$ cat config.mk
export PLATFORM = asap7
export DESIGN_NAME = diff_engine
export DESIGN_NICKNAME = d
export VERILOG_FILES = /design/src/rtl/diff_engine.sv
export SDC_FILE = /design/constraint.sdc
export NUM_CORES = 1
export LEC_CHECK = 0
export BUFFER_PORTS_ARGS = -buffer_cell BUFx3_ASAP7_75t_R
export CAP_MARGIN = 20
export CORE_MARGIN = 0.75
export CORE_UTILIZATION = 30
export CORNER = WC
export CTS_CLUSTER_DIAMETER = 15
export CTS_CLUSTER_SIZE = 12
export DETAILED_ROUTE_END_ITERATION = 8
export PLACE_DENSITY_LB_ADDON = 0.08
export SLEW_MARGIN = 40
export SYNTH_ARGS = -nofsm -noshare
export SYNTH_HDL_FRONTEND = slang
export SYNTH_SLANG_ARGS = --single-unit
$ cat constraint.sdc
# times in ps, capacitances in fF
create_clock -name clk -period 1356 [get_ports clk]
set_input_delay 0 -clock clk [delete_from_list [all_inputs] [get_ports clk]]
set_output_delay 0 -clock clk [all_outputs]
set_load 1 [all_outputs]
$ cat src/rtl/diff_engine.sv
// ----------------------------------------------------------------------------
// diff_engine
//   Third-order finite-difference polynomial generator. Each step folds every
//   difference column into the column above it (d0+=d1, d1+=d2, d2+=d3). Each
//   add uses the lower column's pre-step value. The value column d0 drives
//   the display multiplexer's binary input directly.
//
// Ports
//   clk            system clock, all state updates on posedge
//   rst_n          asynchronous active-low reset
//   load           1-cycle pulse: copy init0..init3 into d0..d3 (highest priority)
//   init0..init3   initial value, 1st, 2nd and constant 3rd difference
//   step           1-cycle pulse: advance one step (ignored while busy)
//   run            level: auto-step every RUN_DIV idle cycles
//   bin            current value column d0
//   busy           high while a step is in progress
//   ovf            sticky: a d0 result exceeded MAXVAL since the last load
//   count          completed steps since load, wraps 255->0
// ----------------------------------------------------------------------------
module diff_engine #(
    parameter int unsigned W       = 10,
    parameter int unsigned MAXVAL  = 999,
    parameter int unsigned RUN_DIV = 1000
) (
    input  logic         clk,
    input  logic         rst_n,
    input  logic         load,
    input  logic [W-1:0] init0,
    input  logic [W-1:0] init1,
    input  logic [W-1:0] init2,
    input  logic [W-1:0] init3,
    input  logic         step,
    input  logic         run,
    output logic [W-1:0] bin,
    output logic         busy,
    output logic         ovf,
    output logic [7:0]   count
);

    localparam int unsigned TW = $clog2(RUN_DIV);
    localparam int unsigned CW = 8;

    localparam logic [TW-1:0] TIMER_LAST = TW'(RUN_DIV - 1);
    localparam logic [W-1:0]  MAX_V      = W'(MAXVAL);

    localparam logic [1:0] IDLE = 2'd0;
    localparam logic [1:0] ADD0 = 2'd1;
    localparam logic [1:0] ADD1 = 2'd2;
    localparam logic [1:0] ADD2 = 2'd3;

    logic [1:0]    state_q, state_d;
    logic [W-1:0]  d0_q, d0_d;
    logic [W-1:0]  d1_q, d1_d;
    logic [W-1:0]  d2_q, d2_d;
    logic [W-1:0]  d3_q, d3_d;
    logic          ovf_q, ovf_d;
    logic [CW-1:0] count_q, count_d;
    logic [TW-1:0] timer_q, timer_d;

    logic          run_tick_c;
    logic          start_c;
    logic [W-1:0]  sum0_c;

    // Auto-step tick: timer only advances while idle with run high.
    assign run_tick_c = run && (state_q == IDLE) && (timer_q == TIMER_LAST);
    // A step pulse and a run tick in the same cycle merge into one start.
    assign start_c    = step || run_tick_c;
    // Truncated sum; ovf is judged on the W-bit result only.
    assign sum0_c     = d0_q + d1_q;

    // Next-state and column update logic.
    always_comb begin
        state_d = state_q;
        d0_d    = d0_q;
        d1_d    = d1_q;
        d2_d    = d2_q;
        d3_d    = d3_q;
        ovf_d   = ovf_q;
        count_d = count_q;
        timer_d = timer_q;

        if (load) begin
            state_d = IDLE;
            d0_d    = init0;
            d1_d    = init1;
            d2_d    = init2;
            d3_d    = init3;
            ovf_d   = 1'b0;
            count_d = '0;
            timer_d = '0;
        end else begin
            if (!run) begin
                timer_d = '0;
            end else if (state_q == IDLE) begin
                timer_d = run_tick_c ? '0 : timer_q + TW'(1);
            end

            case (state_q)
                IDLE: begin
                    if (start_c) begin
                        state_d = ADD0;
                    end
                end
                ADD0: begin
                    d0_d    = sum0_c;
                    ovf_d   = ovf_q | (sum0_c > MAX_V);
                    state_d = ADD1;
                end
                ADD1: begin
                    d1_d    = d1_q + d2_q;
                    state_d = ADD2;
                end
                ADD2: begin
                    d2_d    = d2_q + d3_q;
                    count_d = count_q + CW'(1);
                    state_d = IDLE;
                end
                default: begin
                    state_d = IDLE;
                end
            endcase
        end
    end

    // State and column registers.
    always_ff @(posedge clk or negedge rst_n) begin
        if (!rst_n) begin
            state_q <= IDLE;
            d0_q    <= '0;
            d1_q    <= '0;
            d2_q    <= '0;
            d3_q    <= '0;
            ovf_q   <= 1'b0;
            count_q <= '0;
            timer_q <= '0;
        end else begin
            state_q <= state_d;
            d0_q    <= d0_d;
            d1_q    <= d1_d;
            d2_q    <= d2_d;
            d3_q    <= d3_d;
            ovf_q   <= ovf_d;
            count_q <= count_d;
            timer_q <= timer_d;
        end
    end

    // bin is the d0 register itself; busy decodes the state register.
    assign bin   = d0_q;
    assign busy  = (state_q != IDLE);
    assign ovf   = ovf_q;
    assign count = count_q;

endmodule

==> flow_metrics.env, run 1 <==
export IMPL_grt_pass1_vias=5233
export IMPL_gp_congestion=0.540
export IMPL_finalCriticalPeriod_ps=639
export IMPL_fin_skew_ps=6.01
export IMPL_worstSkewPairLatency_ps=92
export IMPL_rr_endpoint="d2_q[8]$_DFFE_PN0P_"
export IMPL_startpoint_type="flop"
export IMPL_ioPinCount=65
export IMPL_slowest_stage="DFFASRHQNx1"
export IMPL_routed_wirelength_um=1490
export IMPL_reg2regPathDepth=12
export IMPL_firstDrtPassIters=4
export IMPL_drt_iter0_markers=92
export IMPL_hold_path_depth=5
export IMPL_grt_busiest_layer="M3"
export IMPL_grt_pass1_wl_um=2410
export IMPL_drc=0
export IMPL_min_path_type="primary input to flop"
export IMPL_mostFrequentLayoutCell="BUFx2"
export IMPL_grt_util_m3_pct=15.3
export IMPL_power_leakage_nw=860
export IMPL_rows=54
export IMPL_report_final_slew_viol_count=0
export IMPL_synth_ff_type="DFFASRHQNx1"
export IMPL_status="complete, no violations"
export IMPL_num_fill_cells=1153
export IMPL_fmax_mhz=1570
export IMPL_ys_seq_area_share_pct=34.8
export IMPL_drive_gt1_share_pct=46.7
export IMPL_worst_ir_drop_vdd_v=0.000510
export IMPL_syn_inst=495
export IMPL_cts_resized=0
export IMPL_critPathBufInv=2
export IMPL_crit_chain="NOR2x1, FAx1, INVx1, FAx1, INVx1, FAx1, MAJx2, MAJx2, MAJx2, MAJx2, OR5x1, AND4x1"
export IMPL_initial_utilization_pct=30.7
export IMPL_yosysWarnings=1
export IMPL_cts_root_buf="BUFx4"
export IMPL_design_area_um2=85.9
export IMPL_regToRegSetupSlack_ps=717
export IMPL_power_per_cell_area_mw_per_mm2=1550
export IMPL_tns_ps=0
export IMPL_worst_setup_path_type="flop to flop"
export IMPL_critical_path_most_common_cell="MAJx2"
export IMPL_synthesis_area_um2=66.4
export IMPL_tritoncts="done"
export IMPL_min_from="init3[9]"
export IMPL_finalHoldViolations=0
export IMPL_worstMarginPinSlew_ps=187
export IMPL_htreeDepth=3
export IMPL_crit_arrival_ps=701
export IMPL_num_vias=5316
export IMPL_fp_dieArea_um2=268
export IMPL_nNetsFinal=767
export IMPL_grtUsagem2_pct=15.3
export IMPL_finalCritPeriodShare_pct=47.1
export IMPL_grt_ovfl_total=0
export IMPL_routed_via_density=6.41
export IMPL_hold_end="d3_q[9]$_DFFE_PN0P_"
export IMPL_slew_headroom_pct=41.5
export IMPL_rr_startpoint="d2_q[0]$_DFFE_PN0P_"
export IMPL_placed_cells=699
export IMPL_use_m4_pct=1.48
export IMPL_dpl_cell_area_um2=75.9
export IMPL_ant_nets=0
export IMPL_io_buffers=64
export IMPL_syn2layout_area_growth_pct=29.4
export IMPL_synthArstFlopShare_pct=100
export IMPL_antenna_diode_count=0
export IMPL_syn_avg_cell_area_um2=0.134
export IMPL_yosysUniqueCellTypes=46
export IMPL_path_clk_slew_ps=34
export IMPL_fin_cells=829
export IMPL_clkSinkCount=61
export IMPL_core_area_um2=217
export IMPL_fp_dieH_um=16.4
export IMPL_clk_path_buf_depth=2
export IMPL_setup_viol=0
export IMPL_numCtsBuffers=9
export IMPL_die_w_um=16.4
export IMPL_slowest_delay_ps=123
export IMPL_grt_max_degree=33
export IMPL_crit_family="adder cells"
export IMPL_track_usage_pct=7.04
export IMPL_layout_common_cells="BUFx2, BUFx3, DFFASRHQNx1, TIEHIx1, INVx1"
export IMPL_worstPathMaxFanout=6
export IMPL_worstPathRequired_ps=1419
export IMPL_ys_seq_elements=61
export IMPL_endpoint_kind="flop"
export IMPL_wire_per_inst_um=1.80
export IMPL_drv_cap=0
export IMPL_dp_hpwl_um=1110
export IMPL_rsz0062_at_grt="false"
-- synthesized netlist by cell type, types with 4 or more instances --
cell type    number  area, um2
XNOR2x2          15       2.41
OR3x1            33       2.89
AOI211x1          4      0.700
OR4x1             6      0.612
OR5x1             7      0.816
OA22x2            5      0.729
AOI22x1           4      0.583
FAx1              6       1.22
OA211x2          20       2.33
INVx1            53       2.32
DFFASRHQNx1      61       23.1
AOI21x1           5      0.583
MAJx2            15       1.97
XOR2x2           14       2.25
AND2x2           32       2.80
NOR2x1           12       1.05
AND3x1           30       2.62
OR2x2            10      0.875
OA21x2           10       1.02
AO21x1           46       4.02
OAI21x1          17       1.98
AND4x1            6      0.612
NAND2x1          21       1.84
BUFx2            29       2.11
-- routing by layer --
layer / up-vias / wire length, um
M7: - / 0
M6: 0 / 0
M5: 0 / 38
M4: 45 / 65
M3: 175 / 786
M2: 3009 / 602
M1: 2087 / -
-- logic make-up after synthesis --
family                     after synthesis  synth area share (%)
AOI/OAI and AO/OA                      128                  22.4
buffers and inverters                   90                  8.08
and+or+nand+nor                        164                  22.5
DFF                                     61                  34.8
adders and majority gates               21                  4.81
other                                    1                0.0659
xor gates and xnor gates                30                  7.27
-- per-stage QoR --
stage                     utilization [%]  worst slack, ps  hold WS [ps]  power [mW]
after global placement               34.6              727          29.6      0.0971
after detailed placement             35.0              723          1.19      0.0982
after global routing                 39.7              692          1.34       0.139
after CTS                            39.5              718          2.28       0.134
after floorplan                         -              754         -28.2      0.0897
final                                39.7              717          7.26       0.133
-- report_power, final --
group	total (mW)	leakage, nW	switching [mW]	internal (mW)
sequential	0.0428	136	0.00783	0.0348
clock	0.0305	25.8	0.0172	0.0133
combinational	0.0599	698	0.0252	0.0340
-- sequential cells by signal, indices dropped and copies added, names as in the netlist --
register,cells
state_q,2
ovf,1
d3_q,10
count,8
d1_q,10
bin,10
timer_q,10
d2_q,10
-- area by class of cell --
| class | instances | area [um2] | area share [%] |
|---|---|---|---|
| inverters | 53 | 2.33 | 2.72 |
| repair buffers | 187 | 15.2 | 17.7 |
| clock inverters | 5 | 0.423 | 0.492 |
| tie cells | 61 | 2.67 | 3.11 |
| well taps | 108 | 3.15 | 3.67 |
| clock buffers | 11 | 1.17 | 1.36 |
| multi-input cells | 343 | 37.9 | 44.1 |
| flip-flops and latches | 61 | 23.1 | 26.9 |
-- worst register-to-register path, stage delays in order (launching register included) --
cell and delay [ps]:
DFFASRHQNx1 123, NOR2x1 42, FAx1 37, INVx1 28, FAx1 47, INVx1 32, FAx1 51, MAJx2 51
MAJx2 40, MAJx2 38, MAJx2 42, OR5x1 37, AND4x1 43
-- worst max-delay path by stage --
stage / from / endpoint / slack, ps / cells after the start
global placement: d1_q[0]$_DFFE_PN0P_ / d1_q[8]$_DFFE_PN0P_ / 727 / 11
CTS: d2_q[0]$_DFFE_PN0P_ / d2_q[8]$_DFFE_PN0P_ / 718 / 12
detailed placement: d2_q[0]$_DFFE_PN0P_ / d2_q[8]$_DFFE_PN0P_ / 723 / 12
floorplan: d2_q[0]$_DFFE_PN0P_ / d2_q[8]$_DFFE_PN0P_ / 754 / 12
finish: d2_q[0]$_DFFE_PN0P_ / d2_q[8]$_DFFE_PN0P_ / 717 / 12
global route: d2_q[0]$_DFFE_PN0P_ / d2_q[8]$_DFFE_PN0P_ / 692 / 12
-- timing repair --
item | 4_1_cts | 5_1_grt
endpoints found under the hold margin | 84 | 0
setup buffers | 0 | 0
hold buffers | 112 | 0
Note: power is estimated with default switching activity, not from simulation.
==> run 2, diff against run 1 <==
==> constraint.sdc (replaced) <==
# times in ps, capacitances in fF
create_clock -name clk -period 650 [get_ports clk]
set_input_delay 0 -clock clk [delete_from_list [all_inputs] [get_ports clk]]
set_output_delay 0 -clock clk [all_outputs]
set_load 1 [all_outputs]
==> run 2 against run 1 <==
  * Clock skew grew 0.46 ps
  * Maximum frequency grew 2.7%
  * Wire length up 1.7%
  * Critical path depth is the same
  * Largest power group unchanged
  * Via count is 0.49% lower
  * Sequential share of layout area down 0.13 points
  * Count of clock-buffer cells in the layout down 1
  * Worst setup slack lost 690 ps
  * Final area rose by 0.49%
  * Critical endpoint unchanged
  * Register-to-register slack worse by 690 ps
  * Worst hold slack worse by 1.6 ps
  * Final cell count increased by 0.97%
==> flow_metrics.env, run 2 (synthesized netlist as in run 1, its figures left out) <==
export IMPL_fp_dieH_um=16.4
export IMPL_slowest_stage="DFFASRHQNx1"
export IMPL_rr_startpoint="d2_q[0]$_DFFE_PN0P_"
export IMPL_grt_max_degree=41
export IMPL_rows=54
export IMPL_setup_viol=0
export IMPL_ioPinCount=65
export IMPL_worstMarginPinSlew_ps=162
export IMPL_fmax_mhz=1610
export IMPL_grt_ovfl_total=0
export IMPL_wire_per_inst_um=1.81
export IMPL_fin_skew_ps=6.47
export IMPL_htreeDepth=3
export IMPL_gp_congestion=0.537
export IMPL_finalHoldViolations=0
export IMPL_drv_cap=0
export IMPL_syn2layout_area_growth_pct=30.0
export IMPL_hold_end="d2_q[5]$_DFFE_PN0P_"
export IMPL_num_vias=5290
export IMPL_tritoncts="done"
export IMPL_critical_path_most_common_cell="MAJx2"
export IMPL_firstDrtPassIters=4
export IMPL_rr_endpoint="d2_q[8]$_DFFE_PN0P_"
export IMPL_critPathLaunch="d2_q[0]$_DFFE_PN0P_"
export IMPL_drc=0
export IMPL_status="complete, no violations"
export IMPL_drive_gt1_share_pct=47.3
export IMPL_slew_headroom_pct=49.2
export IMPL_initial_utilization_pct=30.7
export IMPL_track_usage_pct=7.13
export IMPL_finalCritPeriodShare_pct=95.7
export IMPL_numCtsBuffers=9
export IMPL_num_fill_cells=1162
export IMPL_tns_ps=0
export IMPL_crit_chain="NOR2x1, FAx1, INVx1, FAx1, INVx1, FAx1, MAJx2, MAJx2, MAJx2, MAJx2, OR5x1, AND4x1"
export IMPL_startpoint_type="flop"
export IMPL_clk_path_buf_depth=2
export IMPL_regToRegSetupSlack_ps=28
export IMPL_grt_pass1_wl_um=2420
export IMPL_grt_pass1_vias=5178
export IMPL_min_from="init2[5]"
export IMPL_cts_setup_buffers=0
export IMPL_core_area_um2=217
export IMPL_power_leakage_nw=863
export IMPL_dp_hpwl_um=1080
export IMPL_hold_path_depth=5
export IMPL_clkSinkCount=61
export IMPL_worst_setup_path_type="flop to flop"
export IMPL_mostFrequentLayoutCell="BUFx2"
export IMPL_ant_nets=0
export IMPL_rsz0062_at_grt="false"
export IMPL_worstSkewPairLatency_ps=93
export IMPL_reg2regPathDepth=12
export IMPL_worstPathMaxFanout=5
export IMPL_min_path_type="primary input to flop"
export IMPL_drt_iter0_markers=115
export IMPL_report_final_slew_viol_count=0
export IMPL_slowest_delay_ps=113
export IMPL_io_buffers=64
export IMPL_routed_wirelength_um=1520
export IMPL_power_per_cell_area_mw_per_mm2=3260
export IMPL_endpoint_kind="flop"
export IMPL_fp_dieArea_um2=268
export IMPL_die_w_um=16.4
export IMPL_p_total_mw=0.281
export IMPL_antenna_diode_count=0
export IMPL_routed_via_density=6.32
export IMPL_crit_arrival_ps=686
export IMPL_worst_ir_drop_vdd_v=0.000871
export IMPL_finalCriticalPeriod_ps=622
export IMPL_worstPathRequired_ps=714
export IMPL_cts_root_buf="BUFx4"
export IMPL_layout_common_cells="BUFx2, BUFx3, DFFASRHQNx1, TIEHIx1, INVx1"
export IMPL_path_clk_slew_ps=37
export IMPL_nNetsFinal=775
==> run 2: cell types whose count changed in the layout (fill, tap and decap cells not counted), sizes merged <==
cell / previous run / this run
BUF: 198 / 205
INV: 58 / 59
==> run 2: repair_timing <==
action | in CTS | in global routing
endpoints found under the hold margin | 88 | 1
hold buffers | 114 | 1
setup endpoints to repair | 0 | 0
==> run 2: routing by layer <==
metal	GRT usage, %	vias up	wire (um)
M1	-	2103	-
M6	0	0	0
M3	15.5	212	788
M5	1.91	2	34
M2	15.6	2932	605
M7	0	-	0
M4	1.53	41	91
==> run 2: through the flow <==
| step | hold slack (ps) | instances | area [um2] | util (%) | setup slack [ps] |
|---|---|---|---|---|---|
| floorplan | -28.2 | 555 | 69.0 | - | 48.0 |
| CTS | 1.48 | 836 | 86.3 | 39.8 | 28.0 |
| global route | 0.249 | 837 | 86.3 | 39.9 | 6.49 |
| detailed placement | 29.5 | 706 | 76.2 | 35.2 | 34.0 |
| global placement | 29.8 | 704 | 75.8 | 35.0 | 34.6 |
| finish | 5.65 | 837 | 86.3 | 39.9 | 28.1 |
==> run 2: area by class of cell <==
type	count	area, um2	area share, %
clock buffer	10	1.12	1.30
clock inverter	6	0.554	0.642
inverter	53	2.33	2.70
multi-input combinational	343	37.9	43.9
sequential	61	23.1	26.8
tap	108	3.15	3.65
tie	61	2.67	3.09
timing repair buffer	195	15.5	18.0
==> run 2: power breakdown <==
part	switching [mW]	total, mW	leakage [nW]	internal [mW]
Sequential	0.0132	0.0859	136	0.0726
Clock	0.0386	0.0673	28.3	0.0286
Combinational	0.0557	0.128	699	0.0717
==> run 2: how the worst max path moves through the flow <==
stage,end,slack (ps),depth (start not counted)
finish,d2_q[8]$_DFFE_PN0P_,28,12
global route,d2_q[8]$_DFFE_PN0P_,6,12
CTS,d2_q[8]$_DFFE_PN0P_,28,12
detailed placement,d2_q[8]$_DFFE_PN0P_,34,12
global placement,d2_q[8]$_DFFE_PN0P_,35,12
floorplan,d2_q[8]$_DFFE_PN0P_,48,12
==> run 2: critical path, delay by kind of cell, from the launching register on <==
family	cells	cell delay, ps
and+or+nand+nor	3	116
adders and majority gates	7	302
buffers and inverters	2	60
DFF	1	113
==> run 3, diff against run 2 <==
--- a/config.mk
+++ b/config.mk
@@ -8,7 +8,7 @@
 export BUFFER_PORTS_ARGS = -buffer_cell BUFx3_ASAP7_75t_R
 export CAP_MARGIN = 20
 export CORE_MARGIN = 0.75
-export CORE_UTILIZATION = 30
+export CORE_UTILIZATION = 45
 export CORNER = WC
 export CTS_CLUSTER_DIAMETER = 15
 export CTS_CLUSTER_SIZE = 12
==> run 3 against run 2 <==
  * The flow now finishes with violations (hold timing)
  * Final area shrank 0.88%
  * Register-to-register slack worse by 5 ps
  * Sequential power is 1% higher
  * Sequential share of layout area grew 0.24 points
  * Die area is 31% lower
  * Combinational power hardly changed
  * Maximum frequency is 0.74% lower
  * Clock power shrank 1%
  * Core utilization grew 20 points
  * Flip-flop and latch count unchanged
  * Non-clock buffer count decreased by 2
  * Worst hold slack got worse by 6.4 ps
  * Critical endpoint unchanged
==> flow_metrics.env, run 3 (synthesized netlist as in run 1, its figures left out) <==
export IMPL_nNetsFinal=773
export IMPL_grt_pass1_wl_um=2260
export IMPL_swShare_pct=37.2
export IMPL_internal_power_mw=0.175
export IMPL_path_clk_slew_ps=35
export IMPL_power_leakage_nw=861
export IMPL_drv_cap=0
export IMPL_num_vias=5448
export IMPL_rows=44
export IMPL_grt_pass1_vias=5181
export IMPL_drc=0
export IMPL_drive_gt1_share_pct=47.3
export IMPL_worstSkewPairLatency_ps=92
export IMPL_netSwitchingPower_mw=0.104
export IMPL_report_final_slew_viol_count=0
export IMPL_routed_wirelength_um=1410
export IMPL_routed_via_density=6.68
export IMPL_grt_max_degree=50
export IMPL_die_w_um=13.6
export IMPL_endpoint_kind="flop"
export IMPL_dpl_cell_area_um2=75.0
export IMPL_route_m3_wl_um=773
export IMPL_worstMarginPinSlew_ps=175
export IMPL_finalCriticalPeriod_ps=627
export IMPL_gp_congestion=0.524
export IMPL_setup_slack_ps=23.5
export IMPL_status="finished, violations left"
export IMPL_syn2layout_area_growth_pct=28.9
export IMPL_firstDrtPassIters=2
export IMPL_m2_length_um=487
export IMPL_grt_ovfl_total=0
export IMPL_tritoncts="done"
export IMPL_worst_setup_path_type="flop to flop"
export IMPL_dp_hpwl_um=958
export IMPL_worstPathMaxFanout=4
export IMPL_fin_skew_ps=6.50
export IMPL_htreeDepth=3
export IMPL_numCtsBuffers=9
export IMPL_finalHoldViolations=1
export IMPL_power_per_cell_area_mw_per_mm2=3280
export IMPL_finalCritPeriodShare_pct=96.4
export IMPL_io_buffers=64
export IMPL_crit_arrival_ps=691
export IMPL_seq_power_share_pct=30.9
export IMPL_fp_dieH_um=13.6
export IMPL_worst_ir_drop_vdd_v=0.000859
export IMPL_cts_root_buf="BUFx4"
export IMPL_fp_dieArea_um2=186
export IMPL_antenna_diode_count=0
export IMPL_ioPinCount=65
export IMPL_comb_power_share_pct=45.4
export IMPL_track_usage_pct=9.71
export IMPL_slew_headroom_pct=45.4
export IMPL_failed_checks="hold timing"
export IMPL_drt_iter0_markers=123
export IMPL_clockPowerShare_pct=23.7
export IMPL_wire_per_inst_um=1.73
export IMPL_initial_utilization_pct=46.2
export IMPL_pre_cts_ws_ps=19.3
export IMPL_worstPathRequired_ps=715
export IMPL_m4_length_um=98
export IMPL_ant_nets=0
export IMPL_p_total_mw=0.281
export IMPL_startpoint_type="flop"
export IMPL_final_util_pct=59.5
export IMPL_design_area_um2=85.6
export IMPL_clkSinkCount=61
export IMPL_layout_common_cells="BUFx2, BUFx3, DFFASRHQNx1, TIEHIx1, INVx1"
export IMPL_num_fill_cells=832
export IMPL_core_area_um2=144
export IMPL_setup_viol=0
export IMPL_clk_path_buf_depth=2
export IMPL_fmax_mhz=1600
export IMPL_mostFrequentLayoutCell="BUFx2"
export IMPL_holdWs_ps=-0.747
export IMPL_min_path_type="primary input to asynchronous set/reset pin"
[run 3: cell types whose count changed in the layout (fill, tap and decap cells not counted)]
cell / delta
INVx3: +2
BUFx2: -3
BUFx4: -1
INVx4: -1
BUFx8: +1
BUFx3: +2
BUFx6f: +1
BUFx10: -1
INVx5: -1
INVx6: -1
INVx2: +1
INVx1: -1
[run 3: layout make-up]
class / instances / area [um2] / share of cell area (%)
multi-input cells: 343 / 37.9 / 44.2
flip-flops and latches: 61 / 23.1 / 27.0
repair buffers: 193 / 15.3 / 17.9
tie cells: 61 / 2.67 / 3.12
well taps: 88 / 2.57 / 3.00
inverters: 53 / 2.35 / 2.74
clock buffers: 11 / 1.30 / 1.52
clock inverters: 5 / 0.394 / 0.460
[run 3: final timing paths]
kind	startpoint	to	slack, ps	cells past startpoint
worst max-delay path	d2_q[0]$_DFFE_PN0P_	d2_q[8]$_DFFE_PN0P_	23	12
worst min-delay path	rst_n	timer_q[7]$_DFFE_PN0P_	-0.7	5
worst max register to register	d2_q[0]$_DFFE_PN0P_	d2_q[8]$_DFFE_PN0P_	23	12
worst min register to register	ovf$_DFFE_PN0P_	ovf$_DFFE_PN0P_	102	2
max in group asynchronous	rst_n	bin[1]$_DFFE_PN0P_	574	5
min in group clk	load	d2_q[7]$_DFFE_PN0P_	7	3
[run 3: power groups by stage]
stage                     Sequential (mW)  Combinational, mW  Clock [mW]
after global placement             0.0884              0.113           0
after detailed placement           0.0887              0.114           0
final                              0.0868              0.128      0.0665
after CTS                          0.0869              0.126      0.0668
after floorplan                    0.0811              0.105           0
after global routing               0.0879              0.133      0.0700
[run 3: routing by layer]
layer  GRT usage, %  up-vias  share of wire (%)
M7                0        -                  0
M6                0        0                  0
M5             3.47        0                3.4
M4             1.85       56                7.0
M3             22.1      266                 55
M2             19.4     3027                 35
M1                -     2099                  -
[run 3: timing repair]
action,in CTS,in global routing
setup endpoints to repair,0,1
hold buffers,111,0
setup buffers,0,5
endpoints found under the hold margin,83,0
[run 3: critical path, cell delays in order, from the launching register on]
cell and delay [ps]:
DFFASRHQNx1 113, NOR2x1 36, FAx1 37, INVx1 29, FAx1 43, INVx1 33
FAx1 57, MAJx2 58, MAJx2 40, MAJx2 37, MAJx2 42, OR5x1 32
AND4x1 42
[run 3: through the flow]
step	instances	setup TNS [ps]
5_1_grt	815	-3.32
2_1_floorplan	555	0
3_3_place_gp	681	0
6_report	815	0
3_5_place_dp	681	0
4_1_cts	808	0
